[config.mk]
export PLATFORM = asap7
export DESIGN_NAME = piso_16bit_tx
export DESIGN_NICKNAME = d
export VERILOG_FILES = /design/src/rtl/sipo_piso_pkg.sv /design/src/rtl/piso_shift_reg.sv /design/src/rtl/piso_16bit_tx.sv
export SDC_FILE = /design/constraint.sdc
export NUM_CORES = 1
export LEC_CHECK = 0
export BUFFER_PORTS_ARGS = -buffer_cell BUFx2_ASAP7_75t_R
export CAP_MARGIN = 20
export CORE_MARGIN = 2
export CORE_UTILIZATION = 59
export CORNER = BC
export DETAILED_ROUTE_END_ITERATION = 16
export PLACE_DENSITY = 0.82
export SLEW_MARGIN = 0
export SYNTH_ARGS = -nofsm -noshare
export SYNTH_HDL_FRONTEND = slang
export SYNTH_SLANG_ARGS = --single-unit
[constraint.sdc]
# times in ps, capacitances in fF
create_clock -name clk -period 320 [get_ports clk]
set_input_delay 32 -clock clk [delete_from_list [all_inputs] [get_ports clk]]
set_output_delay 32 -clock clk [all_outputs]
set_load 3 [all_outputs]
[src/rtl/sipo_piso_pkg.sv]
// Shared definitions for the 16-bit serial shift link (PISO transmitter / SIPO receiver).
package sipo_piso_pkg;
  localparam int LINK_WIDTH = 16;
  localparam int CNT_W      = $clog2(LINK_WIDTH);

  typedef enum logic {
    IDLE  = 1'b0,
    SHIFT = 1'b1
  } state_t;
endpackage

[src/rtl/piso_shift_reg.sv]
// Loadable shift register that presents one end as bit_out and shifts zeros in from the other end.
module piso_shift_reg #(
  parameter int WIDTH     = 16,
  parameter int MSB_FIRST = 1
) (
  input  logic             clk,
  input  logic             reset,
  input  logic             load,
  input  logic             shift_en,
  input  logic [WIDTH-1:0] data,
  output logic             bit_out
);
  logic [WIDTH-1:0] data_q;

  always_ff @(posedge clk) begin
    if (reset) begin
      data_q <= '0;
    end else if (load) begin
      data_q <= data;
    end else if (shift_en) begin
      if (MSB_FIRST != 0) data_q <= {data_q[WIDTH-2:0], 1'b0};
      else                data_q <= {1'b0, data_q[WIDTH-1:1]};
    end
  end

  assign bit_out = (MSB_FIRST != 0) ? data_q[WIDTH-1] : data_q[0];
endmodule

[src/rtl/piso_16bit_tx.sv]
// Parallel-in/serial-out transmitter: accepts one word per handshake and sends it one bit per clock.
module piso_16bit_tx
  import sipo_piso_pkg::*;
#(
  parameter int WIDTH     = LINK_WIDTH,
  parameter int MSB_FIRST = 1
) (
  input  logic             clk,
  input  logic             reset,
  input  logic [WIDTH-1:0] load_data,
  input  logic             load_valid,
  output logic             load_ready,
  output logic             serial_out,
  output logic             serial_valid,
  output logic             frame_start,
  output logic             done,
  output state_t           state
);
  localparam int CW = $clog2(WIDTH);
  localparam logic [CW-1:0] LAST     = CW'(WIDTH - 1);
  localparam logic [CW-1:0] PRE_LAST = CW'(WIDTH - 2);

  logic [CW-1:0] cnt;
  logic          accept;
  logic          bit_out;

  // Handshake: a word transfers on a rising edge where load_valid && load_ready.
  // load_ready depends only on registered state and reset, never on load_valid,
  // and is high in IDLE or on the last bit of a frame so frames can abut.
  assign load_ready = !reset && ((state == IDLE) || (cnt == LAST));
  assign accept     = load_valid && load_ready;

  always_ff @(posedge clk) begin
    if (reset) begin
      state        <= IDLE;
      cnt          <= '0;
      serial_valid <= 1'b0;
      frame_start  <= 1'b0;
      done         <= 1'b0;
    end else if (accept) begin
      state        <= SHIFT;
      cnt          <= '0;
      serial_valid <= 1'b1;
      frame_start  <= 1'b1;
      done         <= 1'b0;
    end else if (state == SHIFT) begin
      frame_start <= 1'b0;
      if (cnt == LAST) begin
        state        <= IDLE;
        cnt          <= '0;
        serial_valid <= 1'b0;
        done         <= 1'b0;
      end else begin
        cnt  <= cnt + 1'b1;
        done <= (cnt == PRE_LAST);
      end
    end else begin
      serial_valid <= 1'b0;
      frame_start  <= 1'b0;
      done         <= 1'b0;
    end
  end

  // A full frame shifts in WIDTH zeros, so the register is already clear in IDLE.
  piso_shift_reg #(
    .WIDTH     (WIDTH),
    .MSB_FIRST (MSB_FIRST)
  ) u_shift_reg (
    .clk      (clk),
    .reset    (reset),
    .load     (accept),
    .shift_en (state == SHIFT),
    .data     (load_data),
    .bit_out  (bit_out)
  );

  assign serial_out = bit_out && serial_valid;
endmodule

==> results of run 1 <==
==> synth_stat cells <==
| cell type | instances | share of area, % |
|---|---|---|
| DFFHQNx1 | 24 | 41 |
| OR4x1 | 3 | 1.8 |
| AO21x2 | 10 | 6.0 |
| OA21x2 | 1 | 0.60 |
| NAND2x1 | 2 | 1.0 |
| NOR3x1 | 15 | 14 |
| AOI211x1 | 1 | 1.0 |
| BUFx6f | 2 | 1.7 |
| NOR2x1 | 3 | 1.5 |
| OR2x2 | 2 | 1.0 |
| INVx1 | 7 | 1.8 |
| AO21x1 | 20 | 10 |
| BUFx3 | 3 | 1.5 |
| OR3x1 | 1 | 0.51 |
| INVx2 | 1 | 0.34 |
| OAI21x1 | 1 | 0.68 |
| XOR2x2 | 2 | 1.9 |
| BUFx2 | 4 | 1.7 |
| AND2x2 | 19 | 9.7 |
| AND3x1 | 4 | 2.0 |
==> final timing paths <==
path / from / to / slack (ps) / cells after the start
max: state$_SDFF_PP0_ / load_ready / 100 / 5
min: load_data[15] / u_shift_reg.data_q[15]$_SDFFE_PP0P_ / 7 / 2
max reg2reg: state$_SDFF_PP0_ / cnt[2]$_SDFFE_PP0P_ / 122 / 6
min reg2reg: cnt[0]$_SDFFE_PP0P_ / done$_SDFF_PP0_ / 48 / 1
==> power groups by stage <==
stage	Combinational, W	Clock, W	Sequential, W
after global placement	0.0000601	0	0.000135
after floorplan	0.0000535	0	0.000134
after global routing	0.0000631	0.0000486	0.000131
final	0.0000604	0.0000456	0.000131
after CTS	0.0000609	0.0000460	0.000131
after detailed placement	0.0000605	0	0.000135
==> cell type report <==
type                    count  area, um^2
clock buffers               3       0.219
inverters                   8       0.365
fillers                   149        7.54
repair buffers             27        2.01
multi-input cells          84        8.91
well taps                  38        1.11
flip-flops and latches     24        7.00
==> registers in the layout (all words and copies together) (netlist names) <==
register / count
done: 1
frame_start: 1
u_shift_reg.data_q: 16
serial_valid: 1
state: 1
cnt: 4
==> per-layer routing <==
metal	track usage, %	wire length, um	up-vias
M3	7.24	125	44
M6	0	0	0
M2	8.29	110	560
M5	2.19	19	2
M7	0	0	-
M1	-	-	460
M4	1.84	23	20
==> worst max-delay path, cell delays in order (launching register included) <==
cell and delay, ps:
DFFHQNx1 40, BUFx3 25, INVx2 28, AND2x2 29, NOR2x1 8, BUFx2 19
==> cells by family (layout without fill, tap and decap cells) <==
logic type             count (synthesis)  count (layout)  share of synthesized area [%]
buffers and inverters                 17              38                           7.07
flip-flops                            24              24                           40.9
AND/OR/NAND/NOR                       49              49                           31.7
XOR/XNOR                               2               2                           1.87
AO/OA/AOI/OAI                         33              33                           18.5
==> stage by stage <==
step	cell area [um^2]	std cells	hold slack, ps	power (W)
2_1_floorplan	17.1	125	35.6	0.000187
4_1_cts	19.6	184	6.95	0.000237
5_1_grt	19.6	184	5.92	0.000243
3_5_place_dp	19.4	181	47.6	0.000195
3_3_place_gp	19.4	181	47.1	0.000195
6_report	19.6	184	7.08	0.000236
==> results.sh, run 1 <==
export IMPL_finalSetupViolCount=0
export IMPL_synth_cell_types=20
export IMPL_die_area_um2=88.1
export IMPL_htree_num_levels=1
export IMPL_grt_setup_unrepaired="no"
export IMPL_worst_setup_path_start_kind="flop"
export IMPL_tightest_slew_ps=98.4
export IMPL_pwr_share_clk_pct=19.3
export IMPL_slew_headroom_pct=69.2
export IMPL_pin_count=25
export IMPL_postCtsResizedCells=0
export IMPL_cp_arrival_ps=188
export IMPL_vias_per_cell=5.90
export IMPL_ir_drop_v=0.00605
export IMPL_outcome="completed"
export IMPL_grt_first_pass_wirelength_um=462
export IMPL_seqPwrFrac_pct=55.2
export IMPL_clkTransAtPathRegs_ps=29
export IMPL_setup_tns_ps=0
export IMPL_layout_common_cells="BUFx2 (27), DFFHQNx1 (24), AO21x1 (20)"
export IMPL_wl_um=279
export IMPL_wl_per_cell_um=1.52
export IMPL_post_route_util_pct=72.2
export IMPL_n_antenna_cell=0
export IMPL_cts_buffers_inserted=3
export IMPL_die_w_um=9.39
export IMPL_grt_pass1_vias=1057
export IMPL_grt_usage_pct=3.98
export IMPL_skew_ps=2.94
export IMPL_power_frac_comb_pct=25.6
export IMPL_synth_area_um2=17.1
export IMPL_syn_area_per_cell_um2=0.137
export IMPL_worst_slack_ps=100
export IMPL_die_height_um=9.39
export IMPL_clk_path_buf_depth=2
export IMPL_ys_warnings_count=1
export IMPL_grt_start_max_net_pins=22
export IMPL_vias=1086
export IMPL_overflow=0
export IMPL_globalplace_congestion=0.473
export IMPL_hold_buffers=0
export IMPL_area_delta_synth_final_pct=14.6
export IMPL_syn_inst=125
export IMPL_min_period_ps=220
export IMPL_num_rows=19
export IMPL_maxCapViolations=0
export IMPL_slew_viol_final=0
export IMPL_final_antenna_net_count=0
export IMPL_clockRootBuffer="BUFx2"
export IMPL_period_share_pct=68.6
export IMPL_tritoncts="built"
export IMPL_dr_first_iter_drc_count=25
export IMPL_leakage_nw=11.3
export IMPL_finish_net_count=167
export IMPL_cts_setup_buffers=0
export IMPL_crit_type="reg -> out"
export IMPL_hp_class="in -> reg"
export IMPL_syn_num_nets=144
export IMPL_cellPowerDensity_nw_per_um2=12100
export IMPL_hold_viol_final=0
export IMPL_cp_end_kind="output port"
export IMPL_drive_gt1_share_pct=44.5
export IMPL_pre_cts_slack_ps=123
export IMPL_synth_seq_cells=24
export IMPL_switching_share_pct=27.4
export IMPL_route_detailed_drc=0
export IMPL_coreArea_um2=27.1
export IMPL_numPortBuffers=24
export IMPL_crit_fanout=20
export IMPL_drt_pre_antenna_iters=2
export IMPL_cts_num_sinks=24
export IMPL_p_sw_w=0.0000648
export IMPL_dp_hpwl_um=218
export IMPL_fmax_mhz=4560
export IMPL_layout_commonest_cell="BUFx2"
export IMPL_synth_yosys_seq_area_share_pct=40.9
export IMPL_cp_required_ps=288
export IMPL_initial_utilization_pct=63.1
export IMPL_p_int_w=0.000172
export IMPL_insertion_delay_ps=36
Note: power is estimated with default switching activity, not from simulation.
==> run 2: changes to the inputs <==
--- a/config.mk
+++ b/config.mk
@@ -5,13 +5,14 @@
 export SDC_FILE = /design/constraint.sdc
 export NUM_CORES = 1
 export LEC_CHECK = 0
+export ABC_AREA = 1
 export BUFFER_PORTS_ARGS = -buffer_cell BUFx2_ASAP7_75t_R
 export CAP_MARGIN = 20
 export CORE_MARGIN = 2
-export CORE_UTILIZATION = 59
+export CORE_UTILIZATION = 52
 export CORNER = BC
 export DETAILED_ROUTE_END_ITERATION = 16
-export PLACE_DENSITY = 0.82
+export PLACE_DENSITY = 0.75
 export SLEW_MARGIN = 0
 export SYNTH_ARGS = -nofsm -noshare
 export SYNTH_HDL_FRONTEND = slang
==> constraint.sdc (replaced) <==
# times in ps, capacitances in fF
create_clock -name clk -period 200 [get_ports clk]
set_input_delay 20 -clock clk [delete_from_list [all_inputs] [get_ports clk]]
set_output_delay 20 -clock clk [all_outputs]
set_load 3 [all_outputs]
==> run 2 against run 1 <==
Utilization fell by 10 points. First-iteration DRC count rose by 32%. Non-clock buffer count rose by 13. Register-to-register slack got worse by 97 ps. Critical path type unchanged. Clock skew rose by 1.0 ps.
==> results.sh, run 2 <==
export IMPL_syn_num_nets=213
export IMPL_wl_um=358
export IMPL_die_area_um2=114
export IMPL_tritoncts="built"
export IMPL_insertion_delay_ps=38
export IMPL_top_register="u_shift_reg.data_q"
export IMPL_route_detailed_drc=0
export IMPL_synth_area_um2=23.2
export IMPL_skew_ps=3.95
export IMPL_grt_usage_pct=4.04
export IMPL_crit_type="reg -> out"
export IMPL_synthTopCellsByCount="NAND2x1 (52), INVx1 (37), DFFHQNx1 (24)"
export IMPL_drt_pre_antenna_iters=2
export IMPL_cp_arrival_ps=168
export IMPL_top_regs="u_shift_reg.data_q x16, cnt x4"
export IMPL_cp_required_ps=180
export IMPL_vias_per_cell=5.33
export IMPL_hold_viol_final=0
export IMPL_power_frac_comb_pct=27.4
export IMPL_synthArstFlopShare_pct=0
export IMPL_setup_tns_ps=0
export IMPL_r2r_setup_slack_ps=24
export IMPL_largest_reg_flops=16
export IMPL_cts_num_sinks=24
export IMPL_hp_class="in -> reg"
export IMPL_worst_setup_path_start_kind="flop"
export IMPL_synth_yosys_seq_area_share_pct=30.2
export IMPL_tightest_slew_ps=69.4
export IMPL_final_antenna_net_count=0
export IMPL_slew_viol_final=0
export IMPL_seqPwrFrac_pct=51.2
export IMPL_reg2reg_depth=8
export IMPL_grt_pass1_vias=1375
export IMPL_fin_area_um2=26.5
export IMPL_grt_first_pass_wirelength_um=606
export IMPL_p_sw_w=0.000132
export IMPL_yosysTopAreaCell="DFFHQNx1"
export IMPL_dr_first_iter_drc_count=33
export IMPL_slew_headroom_pct=78.3
export IMPL_ys_warnings_count=1
export IMPL_fmax_mhz=5330
export IMPL_finish_net_count=246
export IMPL_switching_share_pct=33.9
export IMPL_yosysMostFrequentCell="NAND2x1"
export IMPL_drive_gt1_share_pct=25.2
export IMPL_n_antenna_cell=0
export IMPL_layout_commonest_cell="NAND2x1"
export IMPL_initial_utilization_pct=54.3
export IMPL_synth_ff_type="DFFHQNx1"
export IMPL_clk_path_buf_depth=2
export IMPL_overflow=0
export IMPL_min_from="reset"
export IMPL_clkTransAtPathRegs_ps=33
export IMPL_num_rows=24
export IMPL_coreArea_um2=42.7
export IMPL_finalSetupViolCount=0
export IMPL_cts_buffers_inserted=3
export IMPL_min_period_ps=188
export IMPL_synth_seq_cells=24
export IMPL_reg2reg_to="u_shift_reg.data_q[3]$_SDFFE_PP0P_"
export IMPL_synth_top_cell_area_share_pct=30.2
export IMPL_die_w_um=10.7
export IMPL_total_power_w=0.000388
export IMPL_grt_setup_unrepaired="no"
export IMPL_pwr_share_clk_pct=21.4
export IMPL_syn_inst=194
export IMPL_syn_area_per_cell_um2=0.120
export IMPL_grt_start_max_net_pins=18
export IMPL_cp_end_kind="output port"
export IMPL_outcome="completed"
export IMPL_p_int_w=0.000257
export IMPL_timing_rr_start="cnt[0]$_SDFFE_PP0P_"
export IMPL_vias=1461
export IMPL_numPortBuffers=24
export IMPL_synth_cell_types=27
export IMPL_htree_num_levels=1
export IMPL_maxCapViolations=0
export IMPL_pin_count=25
export IMPL_period_share_pct=93.8
export IMPL_ir_drop_v=0.00314
export IMPL_leakage_nw=15.6
export IMPL_crit_fanout=7
export IMPL_area_delta_synth_final_pct=14.1
export IMPL_layout_common_cells="NAND2x1 (52), INVx1 (37), BUFx2 (28)"
export IMPL_hold_path_cell_count=2
export IMPL_hold_path_end="u_shift_reg.data_q[15]$_SDFFE_PP0P_"
export IMPL_dp_hpwl_um=266
export IMPL_placed_cell_area_um2=25.3
export IMPL_die_height_um=10.7
export IMPL_cellPowerDensity_nw_per_um2=14700
export IMPL_synth_area_top_cells="DFFHQNx1 (30%), NAND2x1 (20%), NAND3x1 (10%), AOI21x1 (9.1%), OAI21x1 (8.0%)"
export IMPL_wl_per_cell_um=1.31
export IMPL_clockRootBuffer="BUFx2"
export IMPL_globalplace_congestion=0.495
## run 2: cell families (layout without fill, tap and decap cells)
kind of cell | Yosys count | in the layout | share of synthesized area (%)
AND/OR/NAND/NOR | 79 | 79 | 35.7
AO/OA/AOI/OAI | 37 | 37 | 18.4
XOR/XNOR | 1 | 1 | 0.691
buffers and inverters | 53 | 85 | 15.1
flip-flops | 24 | 24 | 30.2
## run 2: power groups by stage
stage	Sequential (W)	Clock [W]	Combinational, W
6_report	0.000199	0.0000832	0.000106
5_1_grt	0.000199	0.0000894	0.000112
3_3_place_gp	0.000206	0	0.0000984
2_1_floorplan	0.000206	0	0.0000918
3_5_place_dp	0.000206	0	0.0000985
4_1_cts	0.000199	0.0000846	0.000102
## run 2: how the worst max path moves through the flow
stage	startpoint	endpoint	slack [ps]	cells past startpoint
global placement	cnt[0]$_SDFFE_PP0P_	u_shift_reg.data_q[15]$_SDFFE_PP0P_	31	7
CTS	cnt[1]$_SDFFE_PP0P_	load_ready	0.8	5
global route	cnt[2]$_SDFFE_PP0P_	load_ready	4	5
floorplan	cnt[0]$_SDFFE_PP0P_	u_shift_reg.data_q[10]$_SDFFE_PP0P_	37	8
finish	cnt[0]$_SDFFE_PP0P_	load_ready	12	5
detailed placement	cnt[0]$_SDFFE_PP0P_	u_shift_reg.data_q[15]$_SDFFE_PP0P_	29	7
## run 2: critical path, cell delays in order, from the launching register on
cell      delay [ps]
DFFHQNx1          50
NOR2x2            15
NAND2x1           15
AOI21x1           14
BUFx6f            18
BUFx2             17
## run 2: area by class of cell
class | instances | area (um^2)
clock inverter | 1 | 0.0729
clock buffer | 3 | 0.219
multi-input combinational | 117 | 12.7
tap | 48 | 1.40
inverter | 41 | 1.90
sequential | 24 | 7.00
fill | 235 | 16.2
timing repair buffer | 40 | 3.19
## run 2: per-layer routing
metal  vias to the layer above  routed length (um)  track usage (%)
M1                         654                   -                -
M2                         745                 142             8.77
M3                          46                 169             7.86
M4                          16                  32             1.76
M5                           0                  14             1.25
M6                           0                   0                0
M7                           -                   0                0
## run 2: what timing repair did
item / CTS / global route
setup buffers: 2 / 7
hold buffers: 1 / 0
pin swaps: 0 / 1
endpoints found under the setup margin: 1 / 1
endpoints found under the hold margin: 1 / 0
resized for setup: 2 / 0
## run 2: metrics by stage
step	cells	util (%)	hold slack [ps]	setup WS, ps
finish	274	62.0	1.23	12.4
floorplan	194	-	24.5	37.1
detailed placement	260	59.2	38.1	29.1
global placement	260	59.2	38.0	31.3
CTS	267	60.6	0.716	0.819
global route	274	62.0	1.48	4.32
==> run 3: changes to the inputs <==
--- a/config.mk
+++ b/config.mk
@@ -5,14 +5,14 @@
 export SDC_FILE = /design/constraint.sdc
 export NUM_CORES = 1
 export LEC_CHECK = 0
-export ABC_AREA = 1
 export BUFFER_PORTS_ARGS = -buffer_cell BUFx2_ASAP7_75t_R
 export CAP_MARGIN = 20
 export CORE_MARGIN = 2
-export CORE_UTILIZATION = 52
+export CORE_UTILIZATION = 55
 export CORNER = BC
 export DETAILED_ROUTE_END_ITERATION = 16
-export PLACE_DENSITY = 0.75
+export PLACE_DENSITY = 0.77
+export RECOVER_POWER = 25
 export SLEW_MARGIN = 0
 export SYNTH_ARGS = -nofsm -noshare
 export SYNTH_HDL_FRONTEND = slang
==> constraint.sdc (replaced) <==
# times in ps, capacitances in fF
create_clock -name clk -period 208 [get_ports clk]
set_input_delay 20.8 -clock clk [delete_from_list [all_inputs] [get_ports clk]]
set_output_delay 20.8 -clock clk [all_outputs]
set_load 3 [all_outputs]
==> run 3 against run 2 <==
Setup slack better by 6.9 ps. Via count down 20%. Sequential cell count unchanged. Largest power group unchanged. Wire length down 17%. Total power down 4.3%. Clock-buffer cell count unchanged. Hold slack worse by 0.084 ps. Register-to-register slack about the same. Clock power down 16%.
==> results.sh, run 3 (synthesis gave the netlist of run 1 again) <==
export IMPL_outcome="completed"
export IMPL_wl_um=296
export IMPL_cts_num_sinks=24
export IMPL_drt_pre_antenna_iters=3
export IMPL_r2r_setup_slack_ps=25
export IMPL_slew_headroom_pct=80.3
export IMPL_top_register="u_shift_reg.data_q"
export IMPL_finalSetupViolCount=0
export IMPL_vias_per_cell=5.70
export IMPL_tightest_slew_ps=63.0
export IMPL_largest_reg_flops=16
export IMPL_worst_setup_path_start_kind="flop"
export IMPL_cellPowerDensity_nw_per_um2=17700
export IMPL_grt_first_pass_wirelength_um=493
export IMPL_vias=1162
export IMPL_maxCapViolations=0
export IMPL_tritoncts="built"
export IMPL_cts_setup_buffers=0
export IMPL_top_regs="u_shift_reg.data_q x16, cnt x4"
export IMPL_leakage_nw=12.2
export IMPL_min_period_ps=189
export IMPL_cp_arrival_ps=168
export IMPL_htree_num_levels=1
export IMPL_cp_end_kind="output port"
export IMPL_finish_net_count=185
export IMPL_dr_first_iter_drc_count=22
export IMPL_cp_required_ps=187
export IMPL_grt_usage_pct=4.13
export IMPL_skew_ps=2.60
export IMPL_postCtsResizedCells=0
export IMPL_layout_commonest_cell="BUFx2"
export IMPL_num_rows=20
export IMPL_clockRootBuffer="BUFx2"
export IMPL_overflow=0
export IMPL_drive_gt1_share_pct=50.6
export IMPL_insertion_delay_ps=35
export IMPL_slew_viol_final=0
export IMPL_route_detailed_drc=0
export IMPL_total_power_w=0.000372
export IMPL_clk_path_buf_depth=2
export IMPL_pin_count=25
export IMPL_final_antenna_net_count=0
export IMPL_area_delta_synth_final_pct=22.8
export IMPL_numPortBuffers=24
export IMPL_die_area_um2=91.7
export IMPL_setup_tns_ps=0
export IMPL_globalplace_congestion=0.498
export IMPL_grt_start_max_net_pins=25
export IMPL_grt_setup_unrepaired="no"
export IMPL_die_height_um=9.58
export IMPL_hold_buffers=15
export IMPL_grt_pass1_vias=1103
export IMPL_initial_utilization_pct=57.5
export IMPL_post_route_util_pct=70.7
export IMPL_coreArea_um2=29.7
export IMPL_period_share_pct=90.7
export IMPL_ir_drop_v=0.0111
export IMPL_hold_viol_final=0
export IMPL_n_antenna_cell=0
export IMPL_cts_buffers_inserted=3
export IMPL_worst_slack_ps=19.3
export IMPL_fmax_mhz=5300
export IMPL_clkTransAtPathRegs_ps=28
export IMPL_pre_cts_slack_ps=25.0
export IMPL_crit_fanout=19
export IMPL_dp_hpwl_um=221
export IMPL_layout_common_cells="BUFx2 (42), DFFHQNx1 (24), AO21x1 (20)"
export IMPL_hp_class="in -> reg"
export IMPL_nFillCells=148
export IMPL_wl_per_cell_um=1.45
export IMPL_die_w_um=9.58
export IMPL_crit_type="reg -> out"
==> run 3: cell count changes in the layout (fill, tap and decap cells not counted), sizes merged, moves of 5 or more <==
cell   change
AOI21     -18
AND2      +17
NAND3     -15
AO21      +29
NAND2     -51
BUF        +5
INV       -34
NOR3      +15
OAI21     -15
==> run 3: layer usage <==
| layer | GRT usage, % | wire, um |
|---|---|---|
| M4 | 2.16 | 28 |
| M7 | 0 | 0 |
| M5 | 1.73 | 14 |
| M6 | 0 | 0 |
| M2 | 8.87 | 119 |
| M3 | 7.54 | 134 |
==> run 3: report_power, final <==
group          total (W)  leakage (nW)  switching (W)  internal, W
clock network  0.0000695         0.130      0.0000496    0.0000199
registers       0.000201          3.87     0.00000929     0.000192
logic           0.000101          8.16      0.0000423    0.0000587
==> run 3: critical path, cell delays in order, from the launching register on <==
cell      delay [ps]
DFFHQNx1          48
INVx2             10
BUFx3             24
AND2x2            22
NOR2x1             7
BUFx2             19
==> run 3: final cells by class <==
| class | instances | area (um^2) | share of cell area, % |
|---|---|---|---|
| well taps | 40 | 1.17 | 5.55 |
| repair buffers | 45 | 3.37 | 16.0 |
| clock buffers | 3 | 0.219 | 1.04 |
| flip-flops and latches | 24 | 7.00 | 33.3 |
| multi-input cells | 84 | 8.91 | 42.4 |
| inverters | 8 | 0.365 | 1.73 |
==> run 3: final timing paths <==
kind | to | from | cells after the start
setup / recovery | load_ready | state$_SDFF_PP0_ | 5
hold / removal | state$_SDFF_PP0_ | load_valid | 2
setup reg to reg | cnt[0]$_SDFFE_PP0P_ | cnt[0]$_SDFFE_PP0P_ | 5
hold reg to reg | done$_SDFF_PP0_ | cnt[0]$_SDFFE_PP0P_ | 1
==> run 3: metrics by stage <==
stage	hold WS [ps]	instances	area [um^2]
after floorplan	24.4	125	17.1
after global placement	36.3	186	19.7
after detailed placement	36.7	186	19.7
after CTS	0.625	204	21.0
after global routing	0.0210	204	21.0
final	1.15	204	21.0
